<file path="src/rtl/mult_arbiter_if.sv">
// Bus between mult_arbiter, its two requesters and the external shift-add datapath.
// The slave side is the arbiter/controller; the master side drives requests and datapath state.
interface mult_arbiter_if;
  logic [1:0]  Req;
  logic [7:0]  Mcand0;
  logic [7:0]  Mcand1;
  logic [7:0]  Mplier0;
  logic [7:0]  Mplier1;
  logic        M;
  logic [7:0]  Aval;
  logic [7:0]  Bval;
  logic [1:0]  Gnt;
  logic [7:0]  S;
  logic        ClearAX;
  logic        LoadB;
  logic        LoadAX;
  logic        Shift;
  logic        Sub;
  logic        Busy;
  logic        Done;
  logic [15:0] Product;
  logic        ResultId;

  modport slave (
    input  Req, Mcand0, Mcand1, Mplier0, Mplier1, M, Aval, Bval,
    output Gnt, S, ClearAX, LoadB, LoadAX, Shift, Sub, Busy, Done, Product, ResultId
  );

  modport master (
    output Req, Mcand0, Mcand1, Mplier0, Mplier1, M, Aval, Bval,
    input  Gnt, S, ClearAX, LoadB, LoadAX, Shift, Sub, Busy, Done, Product, ResultId
  );
endinterface

</file>
<file path="src/rtl/mult_arbiter.sv">
// Two-requester round-robin front end for a signed 8x8 shift-add multiplier.
// Sequences the external A/B/X datapath and returns a 16-bit product tagged with its owner.
module mult_arbiter (
  input  logic          Clk,
  input  logic          Reset,
  mult_arbiter_if.slave bus
);

  typedef enum logic [2:0] {
    ST_IDLE,
    ST_LOAD,
    ST_ADD,
    ST_SHIFT,
    ST_DONE
  } state_t;

  state_t      state;
  state_t      state_nxt;
  logic [2:0]  cnt;
  logic        ptr;
  logic [7:0]  mcand_q;
  logic [7:0]  mplier_q;
  logic        id_q;
  logic [15:0] product_q;
  logic        result_id_q;

  logic        winner;
  logic [1:0]  gnt;
  logic [7:0]  s_bus;
  logic        clear_ax;
  logic        load_b;
  logic        load_ax;
  logic        shift;
  logic        sub;
  logic        busy;
  logic        done;
  logic [15:0] product;
  logic        result_id;

  // A lone requester always wins; on contention the pointer decides.
  always_comb begin
    winner = ptr;
    if (bus.Req == 2'b01) winner = 1'b0;
    else if (bus.Req == 2'b10) winner = 1'b1;
  end

  always_ff @(posedge Clk) begin
    // NOTE: non-blocking assignments throughout, so every register samples pre-edge values.
    if (Reset) state <= ST_IDLE;
    else       state <= state_nxt;
  end

  always_ff @(posedge Clk) begin
    if (Reset) begin
      cnt         <= 3'd0;
      ptr         <= 1'b0;
      mcand_q     <= 8'h00;
      mplier_q    <= 8'h00;
      id_q        <= 1'b0;
      product_q   <= 16'h0000;
      result_id_q <= 1'b0;
    end else begin
      if (gnt != 2'b00) begin
        mcand_q  <= winner ? bus.Mcand1  : bus.Mcand0;
        mplier_q <= winner ? bus.Mplier1 : bus.Mplier0;
        id_q     <= winner;
        ptr      <= ~winner;
        cnt      <= 3'd0;
      end
      if (state == ST_SHIFT && cnt != 3'd7) cnt <= cnt + 3'd1;
      if (state == ST_DONE) begin
        product_q   <= {bus.Aval, bus.Bval};
        result_id_q <= id_q;
      end
    end
  end

  always_comb begin
    // NOTE: every output gets a default before the case, so no latch is inferred.
    state_nxt = state;
    gnt       = 2'b00;
    s_bus     = 8'h00;
    clear_ax  = 1'b0;
    load_b    = 1'b0;
    load_ax   = 1'b0;
    shift     = 1'b0;
    sub       = 1'b0;
    done      = 1'b0;
    busy      = (state != ST_IDLE);
    product   = product_q;
    result_id = result_id_q;

    unique case (state)
      ST_IDLE: begin
        if (bus.Req != 2'b00) begin
          gnt[winner] = 1'b1;
          state_nxt   = ST_LOAD;
        end
      end
      ST_LOAD: begin
        clear_ax  = 1'b1;
        load_b    = 1'b1;
        s_bus     = mplier_q;
        state_nxt = ST_ADD;
      end
      ST_ADD: begin
        // The final partial product carries the multiplier sign, so it is subtracted.
        s_bus     = mcand_q;
        load_ax   = bus.M;
        sub       = bus.M && (cnt == 3'd7);
        state_nxt = ST_SHIFT;
      end
      ST_SHIFT: begin
        shift     = 1'b1;
        state_nxt = (cnt == 3'd7) ? ST_DONE : ST_ADD;
      end
      ST_DONE: begin
        // Present the finished product in the Done cycle itself; the register holds it afterwards.
        done      = 1'b1;
        product   = {bus.Aval, bus.Bval};
        result_id = id_q;
        state_nxt = ST_IDLE;
      end
      default: state_nxt = ST_IDLE;
    endcase

    // NOTE: reset is synchronous, so state is still stale during the reset cycle; force outputs low here.
    if (Reset) begin
      state_nxt = ST_IDLE;
      gnt       = 2'b00;
      s_bus     = 8'h00;
      clear_ax  = 1'b0;
      load_b    = 1'b0;
      load_ax   = 1'b0;
      shift     = 1'b0;
      sub       = 1'b0;
      done      = 1'b0;
      busy      = 1'b0;
      product   = product_q;
      result_id = result_id_q;
    end
  end

  assign bus.Gnt      = gnt;
  assign bus.S        = s_bus;
  assign bus.ClearAX  = clear_ax;
  assign bus.LoadB    = load_b;
  assign bus.LoadAX   = load_ax;
  assign bus.Shift    = shift;
  assign bus.Sub      = sub;
  assign bus.Busy     = busy;
  assign bus.Done     = done;
  assign bus.Product  = product;
  assign bus.ResultId = result_id;

endmodule

</file>
<file path="src/flat_wrapper.sv">
// flat-port wrapper written by rule: the top's interface ports become plain ports
module mult_arbiter_flat 
  (Clk, Reset, bus_Req, bus_Mcand0, bus_Mcand1, bus_Mplier0, bus_Mplier1, bus_M, bus_Aval, bus_Bval, bus_Gnt, bus_S, bus_ClearAX, bus_LoadB, bus_LoadAX, bus_Shift, bus_Sub, bus_Busy, bus_Done, bus_Product, bus_ResultId);
  mult_arbiter_if bus_i ();
  input  logic Clk;
  input  logic Reset;
  input wire logic [$bits(bus_i.Req)-1:0] bus_Req;
  input wire logic [$bits(bus_i.Mcand0)-1:0] bus_Mcand0;
  input wire logic [$bits(bus_i.Mcand1)-1:0] bus_Mcand1;
  input wire logic [$bits(bus_i.Mplier0)-1:0] bus_Mplier0;
  input wire logic [$bits(bus_i.Mplier1)-1:0] bus_Mplier1;
  input wire logic [$bits(bus_i.M)-1:0] bus_M;
  input wire logic [$bits(bus_i.Aval)-1:0] bus_Aval;
  input wire logic [$bits(bus_i.Bval)-1:0] bus_Bval;
  output wire logic [$bits(bus_i.Gnt)-1:0] bus_Gnt;
  output wire logic [$bits(bus_i.S)-1:0] bus_S;
  output wire logic [$bits(bus_i.ClearAX)-1:0] bus_ClearAX;
  output wire logic [$bits(bus_i.LoadB)-1:0] bus_LoadB;
  output wire logic [$bits(bus_i.LoadAX)-1:0] bus_LoadAX;
  output wire logic [$bits(bus_i.Shift)-1:0] bus_Shift;
  output wire logic [$bits(bus_i.Sub)-1:0] bus_Sub;
  output wire logic [$bits(bus_i.Busy)-1:0] bus_Busy;
  output wire logic [$bits(bus_i.Done)-1:0] bus_Done;
  output wire logic [$bits(bus_i.Product)-1:0] bus_Product;
  output wire logic [$bits(bus_i.ResultId)-1:0] bus_ResultId;
  assign bus_i.Req = bus_Req;
  assign bus_i.Mcand0 = bus_Mcand0;
  assign bus_i.Mcand1 = bus_Mcand1;
  assign bus_i.Mplier0 = bus_Mplier0;
  assign bus_i.Mplier1 = bus_Mplier1;
  assign bus_i.M = bus_M;
  assign bus_i.Aval = bus_Aval;
  assign bus_i.Bval = bus_Bval;
  assign bus_Gnt = bus_i.Gnt;
  assign bus_S = bus_i.S;
  assign bus_ClearAX = bus_i.ClearAX;
  assign bus_LoadB = bus_i.LoadB;
  assign bus_LoadAX = bus_i.LoadAX;
  assign bus_Shift = bus_i.Shift;
  assign bus_Sub = bus_i.Sub;
  assign bus_Busy = bus_i.Busy;
  assign bus_Done = bus_i.Done;
  assign bus_Product = bus_i.Product;
  assign bus_ResultId = bus_i.ResultId;
  mult_arbiter u_core (.Clk(Clk), .Reset(Reset), .bus(bus_i));
endmodule
</file>
<file path="config.mk">
export PLATFORM = ihp-sg13g2
export DESIGN_NAME = mult_arbiter_flat
export DESIGN_NICKNAME = d
export VERILOG_FILES = /design/src/rtl/mult_arbiter_if.sv /design/src/rtl/mult_arbiter.sv /design/src/flat_wrapper.sv
export SDC_FILE = /design/constraint.sdc
export NUM_CORES = 1
export LEC_CHECK = 0
export ABC_AREA = 1
export ABC_CLOCK_PERIOD_IN_PS = 2170
export BUFFER_PORTS_ARGS = -buffer_cell sg13g2_buf_2
export CORE_ASPECT_RATIO = 0.5
export CORE_UTILIZATION = 56
export DETAILED_ROUTE_END_ITERATION = 8
export GPL_TIMING_DRIVEN = 0
export PLACE_DENSITY_LB_ADDON = 0.2
export SKIP_CTS_REPAIR_TIMING = 1
export SLEW_MARGIN = 20
export SYNTH_ARGS = -nofsm -noshare
export SYNTH_HDL_FRONTEND = slang
export SYNTH_SLANG_ARGS = --single-unit
</file>
<file path="constraint.sdc">
create_clock -name Clk -period 2.17 [get_ports Clk]
set_input_delay 0.3255 -clock Clk [delete_from_list [all_inputs] [get_ports Clk]]
set_output_delay 0.3255 -clock Clk [all_outputs]
set_load 0.01 [all_outputs]
</file>
==> reports/results.ini, run 1 <==
[timing]
rsz0062_at_grt=no
final_hold_viol_count=0
period_minus_slack_ns=1.84
finalSetupTns_ns=0
hold_ws_ns=0.293
max_slew.worst_pin.slew_ns=0.263
fin_skew_ns=0.00426
slew_viol_final=0
drv_fanout=0
max_slew_margin=0.895
max_freq_mhz=544
final-setup-viol-count=0
finalCritPeriodShare=0.848
timing.final.ws_setup_ns=0.331

[setup_path]
crit_fanout=8
path_cells=inv_1 -> nor3_2 -> inv_2 -> buf_1 -> nor2_2 -> inv_2 -> buf_4 -> buf_1 -> o21ai_1 -> buf_2
slowest_delay_ns=0.22
worstPathRequired_ns=1.84
critPathKind=flip-flop to output pin
worstPathArrival_ns=1.51
slowest_stage=dfrbpq_1
crit_path_end_kind=output pin
startpoint_type=flip-flop

[synthesis]
synth.avg_cell_area_um2=13.8
syn_area_um2=4460
ys_seq_area_frac=0.451
yosys_warnings=1
synth_xor_area_frac=0.00326
synth_seq_cells=41
ys_types=23
synth_comb_area_leader=simple AND/OR/NAND/NOR gates
synth-simple-area-share=0.293
muxShareOfSynthArea=0
ys.flop_type=dfrbpq_1
syn-instance-count=324
synth_compound_area_frac=0.145

[layout]
area.growth.synth_to_final_pct=31.2
nNetsFinal=535
n_antenna_cell=0
drive_gt1_frac=0.292
final-seq-area_um2=2010
multiInputGateArea_um2=1970
fin_util=0.769
layout.cells.non_filler=487
fill_cells=356
design_area_um2=5850

[routing]
drt-total-wl_mm=10.4
wl_metal3_mm=4.29
drt-metal2-wl_mm=5.69
drtPass1Iterations=4
wl_metal4_um=382
routedWlPerCell_um=21.3
drc=0
drtIter0Drc=150
drt-vias-per-instance=5.19
ant_nets=0
via_count=2527

[status]
status=complete, no violations

[die]
die-area_um2=15800
pin_count=87
die_y_um=98.1
core.rowCount=16
initial_core_util=0.586
core_um2=7610
nWellTaps=0
die_w_um=161

[power_and_ir_drop]
irDropWorstVdd_v=0.00939
p_leak_nw=145
total_power_mw=1.70
power_density_nw_per_um2=291

[clock_tree]
clock_latency_ns=0.23
cts_tree=built
htreeDepth=3
clockBufferDepth=2
clkTransAtPathRegs_ns=0.04
cts_buffers=9
clockRootBuffer=buf_4
clock_sinks=41

[worst_hold_path]
holdCritPathClass=input pin to flip-flop

[grt]
grt_max_degree=9
antenna_found_initial=0
grt_pass1_wl_mm=16.4
grt_pass1_vias=2558
grt_usage=0.0923
grt-ovfl-total=0

[placement]
dp_hpwl_mm=8.49
portBuffers=85
post_dp_cell_area_um2=5680
globalplace.congestion=0.552
placed_cells=471
post-place-ws_ns=0.378

[run]
cap_violations=0

-- routing by layer --
layer,GRT usage,share of wire
Metal5,0,0.00058
Metal3,0.132,0.41
Metal4,0.00211,0.037
Metal2,0.253,0.55
-- report_power, final --
part	total, mW	switching, mW	internal (mW)
clock	0.339	0.177	0.162
sequential	1.09	0.0184	1.07
combinational	0.270	0.155	0.114
total	1.70	0.351	1.35
-- layout by cell type, fill, tap and decap left out --
cell type and count:
nor2b_2 1, nand2_2 11, o21ai_1 44, nor2_1 6, inv_4 1, buf_8 3, inv_1 43, nor3_1 3
buf_4 16, dfrbpq_1 41, nand2b_2 2, a21oi_1 13, a21oi_2 9, nor2_2 4, buf_1 27, nand3_1 35
nor3_2 3, xor2_1 1, tiehi 41, inv_2 3, nand2_1 90, nor2b_1 1, buf_2 89
-- cells in the mapped netlist, types with 4 or more instances --
library cell  instances  area share
nand2_1              90        0.15
buf_1                 5      0.0081
a21oi_1              13       0.026
buf_4                 7       0.023
nor2_1                6      0.0098
o21ai_1              44       0.090
nand2_2              11       0.027
nor2_2                4      0.0098
a21oi_2               9       0.029
nand3_1              35       0.071
buf_2                 4      0.0081
dfrbpq_1             41        0.45
inv_1                36       0.044
-- cells by family after synthesis --
logic type                count (synthesis)
DFF                                      41
AOI/OAI and AO/OA                        66
xor gates and xnor gates                  1
buffers and inverters                    59
and+or+nand+nor                         156
other                                     1
-- cell type report --
type                    instances  area share
flip-flops and latches         41       0.344
multi-input cells             223       0.336
repair buffers                107       0.159
tie cells                      41      0.0509
plain buffers                  19      0.0419
inverters                      40      0.0391
clock buffers                   9      0.0223
clock inverters                 7     0.00652
-- critical path, delay by kind of cell, from the launching register on --
kind	cells	cell delay, ns
and+or+nand+nor	2	0.20
DFF	1	0.22
buffers and inverters	7	0.70
AOI/OAI and AO/OA	1	0.16
-- sequential cells by signal, indices dropped and copies added, names as in the netlist --
name / count
u_core.mplier_q: 8
u_core.ptr: 1
u_core.result_id_q: 1
u_core.product_q: 16
u_core.id_q: 1
u_core.mcand_q: 8
u_core.state: 3
u_core.cnt: 3
-- worst paths after layout --
path                                           from             endpoint  slack [ns]  cells past startpoint
worst min-delay path                    bus_Bval[1]  u_core.product_q[1]        0.29                      3
worst max register to register      u_core.state[0]   u_core.mplier_q[2]        0.74                      9
worst min register to register  u_core.product_q[1]  u_core.product_q[1]        0.30                      2
worst max-delay path                u_core.state[2]       bus_Product[7]        0.33                     10
(Power assumes the default switching activity.)
==> run 2: changes to the inputs <==
--- a/config.mk
+++ b/config.mk
@@ -5,11 +5,11 @@
 export SDC_FILE = /design/constraint.sdc
 export NUM_CORES = 1
 export LEC_CHECK = 0
-export ABC_AREA = 1
-export ABC_CLOCK_PERIOD_IN_PS = 2170
+export ABC_AREA = 0
+export ABC_CLOCK_PERIOD_IN_PS = 1700
 export BUFFER_PORTS_ARGS = -buffer_cell sg13g2_buf_2
 export CORE_ASPECT_RATIO = 0.5
-export CORE_UTILIZATION = 56
+export CORE_UTILIZATION = 51
 export DETAILED_ROUTE_END_ITERATION = 8
 export GPL_TIMING_DRIVEN = 0
 export PLACE_DENSITY_LB_ADDON = 0.2
==> constraint.sdc (replaced) <==
create_clock -name Clk -period 1.7 [get_ports Clk]
set_input_delay 0.255 -clock Clk [delete_from_list [all_inputs] [get_ports Clk]]
set_output_delay 0.255 -clock Clk [all_outputs]
set_load 0.01 [all_outputs]
==> reports/results.ini, run 2 <==
[status]
status=complete, no violations  ; unchanged

[power_and_ir_drop]
irDropWorstVdd_v=0.00869  ; was 0.00939 V
total_power_mw=2.01  ; was 1.70 mW
power_density_nw_per_um2=374  ; was 291 nW/um^2
p_leak_nw=164  ; was 145 nW

[synthesis]
yosys_warnings=1  ; unchanged
synth_largest_area_cell=dfrbpq_1  ; unchanged
ys_seq_area_frac=0.504  ; was 0.451
synth_common_cells=inv_1 (45), dfrbpq_1 (41), a22oi_1 (25)  ; was nand2_1 (90), o21ai_1 (44), dfrbpq_1 (41)
post-synth-top-count-cell=inv_1  ; was nand2_1
yosys-top-cells-area=dfrbpq_1 (50%), mux2_1 (7.7%), a22oi_1 (6.8%)  ; was dfrbpq_1 (45%), nand2_1 (15%), o21ai_1 (9.0%)
syn_area_um2=3980  ; was 4460 um^2
synth_top_area_share=0.504  ; was 0.451
syn-instance-count=240  ; was 324
ys_types=28  ; was 23
ys.flop_type=dfrbpq_1  ; unchanged
synth_seq_cells=41  ; unchanged
synth.avg_cell_area_um2=16.6  ; was 13.8 um^2

[placement]
globalplace.congestion=0.525  ; was 0.552
portBuffers=86  ; was 85
post_dp_cell_area_um2=5180  ; was 5680 um^2
placed_cells=383  ; was 471
dp_hpwl_mm=7.27  ; was 8.49 mm
post-place-ws_ns=0.142  ; was 0.378 ns

[timing]
max_freq_mhz=631
final_hold_viol_count=0  ; unchanged
drv_fanout=0  ; unchanged
fin_skew_ns=0.00529  ; was 0.00426 ns
max_slew_margin=0.860  ; was 0.895
period_minus_slack_ns=1.58
hold_ws_ns=0.205  ; was 0.293 ns
timing.final.ws_setup_ns=0.116  ; was 0.331 ns
finalCritPeriodShare=0.932
max_slew.worst_pin.slew_ns=0.351  ; was 0.263 ns
final-setup-viol-count=0  ; unchanged
slew_viol_final=0  ; unchanged

[setup_path]
crit_fanout=8  ; unchanged
slowest_stage=dfrbpq_2  ; was dfrbpq_1
slowest_delay_ns=0.23  ; was 0.22 ns
crit_path_end_kind=output pin  ; unchanged
critPathKind=flip-flop to output pin  ; unchanged
cp_common_cell=buf_2
path_cells=inv_1 -> nor4_1 -> buf_4 -> buf_2 -> buf_2 -> mux2_1 -> buf_2  ; was inv_1 -> nor3_2 -> inv_2 -> buf_1 -> nor2_2 -> inv_2 -> buf_4 -> buf_1 -> o21ai_1 -> buf_2
startpoint_type=flip-flop  ; unchanged
worstPathRequired_ns=1.44  ; was 1.84 ns
worstPathArrival_ns=1.33  ; was 1.51 ns

[die]
die_y_um=97.5  ; was 98.1 um
core_um2=7520  ; was 7610 um^2
die-area_um2=15600  ; was 15800 um^2
die_w_um=160  ; was 161 um
nWellTaps=0  ; unchanged
initial_core_util=0.530  ; was 0.586
pin_count=87  ; unchanged
core.rowCount=16  ; unchanged

[clock_tree]
clkTransAtPathRegs_ns=0.05  ; was 0.04 ns
cts_buffers=9  ; unchanged
clock_latency_ns=0.23  ; about the same
clockRootBuffer=buf_4  ; unchanged
clock_sinks=41  ; unchanged
clockBufferDepth=2  ; unchanged
cts_tree=built  ; unchanged
htreeDepth=3  ; unchanged

[routing]
routedWlPerCell_um=22.4  ; was 21.3 um
via_count=2156  ; was 2527
drt-vias-per-instance=5.36  ; was 5.19
drt-total-wl_mm=9.00  ; was 10.4 mm
drc=0  ; unchanged
drtIter0Drc=121  ; was 150
wl_metal3_mm=3.81  ; was 4.29 mm
drtPass1Iterations=4  ; unchanged
wl_metal4_um=308  ; was 382 um
drt-metal2-wl_mm=4.88  ; was 5.69 mm
ant_nets=0  ; unchanged

[run]
cap_violations=0  ; unchanged

[grt]
grt-ovfl-total=0  ; unchanged
grt_pass1_vias=2169  ; was 2558
grt_usage=0.0798  ; was 0.0923
grt_max_degree=9  ; unchanged
antenna_found_initial=0  ; unchanged
grt_pass1_wl_mm=14.2  ; was 16.4 mm

[layout]
reg_top3=u_core.product_q (16), u_core.mcand_q (8), u_core.mplier_q (8)  ; unchanged
regMostFlops=u_core.product_q  ; unchanged
design_area_um2=5390  ; was 5850 um^2
nNetsFinal=450  ; was 535
mostFrequentLayoutCell=buf_2  ; was nand2_1
drive_gt1_frac=0.279  ; was 0.292
n_antenna_cell=0  ; unchanged
layout.cells.non_filler=402  ; was 487
largest_reg_flops=16  ; unchanged
area.growth.synth_to_final_pct=35.2  ; was 31.2%
mostFrequentLayoutCells=buf_2 (93), inv_1 (52), tiehi (41)  ; was nand2_1 (90), buf_2 (89), o21ai_1 (44)

[worst_hold_path]
holdCritPathClass=input pin to flip-flop  ; unchanged

-- run 2: cell types whose count changed in the layout (fill, tap and decap cells not counted), sizes merged, moves of 5 or more --
cell / previous run / this run
a221oi: 0 / 16
a22oi: 0 / 25
inv: 47 / 52
mux2: 0 / 17
nand2: 101 / 2
nand3: 35 / 18
o21ai: 44 / 2
-- run 2: kinds of logic after synthesis --
logic type | after synthesis | share of synthesized area
other | 1 | 0.00182
xor gates and xnor gates | 1 | 0.00364
AOI/OAI and AO/OA | 65 | 0.183
and+or+nand+nor | 51 | 0.121
buffers and inverters | 64 | 0.108
DFF | 41 | 0.504
muxes | 17 | 0.0774
-- run 2: final cells by class --
type                       count  area, um^2
fill                         350        2130
sequential                    41        2010
multi-input combinational    134        1540
timing repair buffer         106         936
tie                           41         298
inverter                      45         245
buffer                        19         192
clock buffer                   9         131
clock inverter                 7        38.1
-- run 2: metrics by stage --
| step | TNS [ns] | utilization |
|---|---|---|
| floorplan | 0 | - |
| global placement | 0 | 0.672 |
| detailed placement | 0 | 0.689 |
| CTS | -0.928 | 0.711 |
| global route | -0.000846 | 0.716 |
| finish | 0 | 0.716 |
-- run 2: per-layer routing --
metal / up-vias / global-route usage / part of all wire
Metal3: 49 / 0.116 / 0.42
Metal2: 951 / 0.218 / 0.54
Metal5: - / 0 / 0
Metal1: 1156 / - / -
Metal4: 0 / 0.000610 / 0.034
-- run 2: final timing paths --
path / startpoint / to / slack (ns) / cells after the start
max: u_core.state[2] / bus_Product[6] / 0.12 / 7
min: bus_Mplier1[6] / u_core.mplier_q[6] / 0.21 / 3
max reg2reg: u_core.state[2] / u_core.mcand_q[1] / 0.25 / 7
min reg2reg: u_core.product_q[10] / u_core.product_q[10] / 0.30 / 2
-- run 2: critical path: cells and delay by family, from the launching register on --
family / cells / cell delay, ns
simple gates: 1 / 0.18
buf+inv: 5 / 0.51
mux: 1 / 0.19
flops: 1 / 0.23
-- run 2: power by group --
part	total, mW	internal, mW	switching (mW)
combinational	0.210	0.0945	0.116
clock	0.433	0.207	0.226
sequential	1.37	1.35	0.0176
total	2.01	1.66	0.360
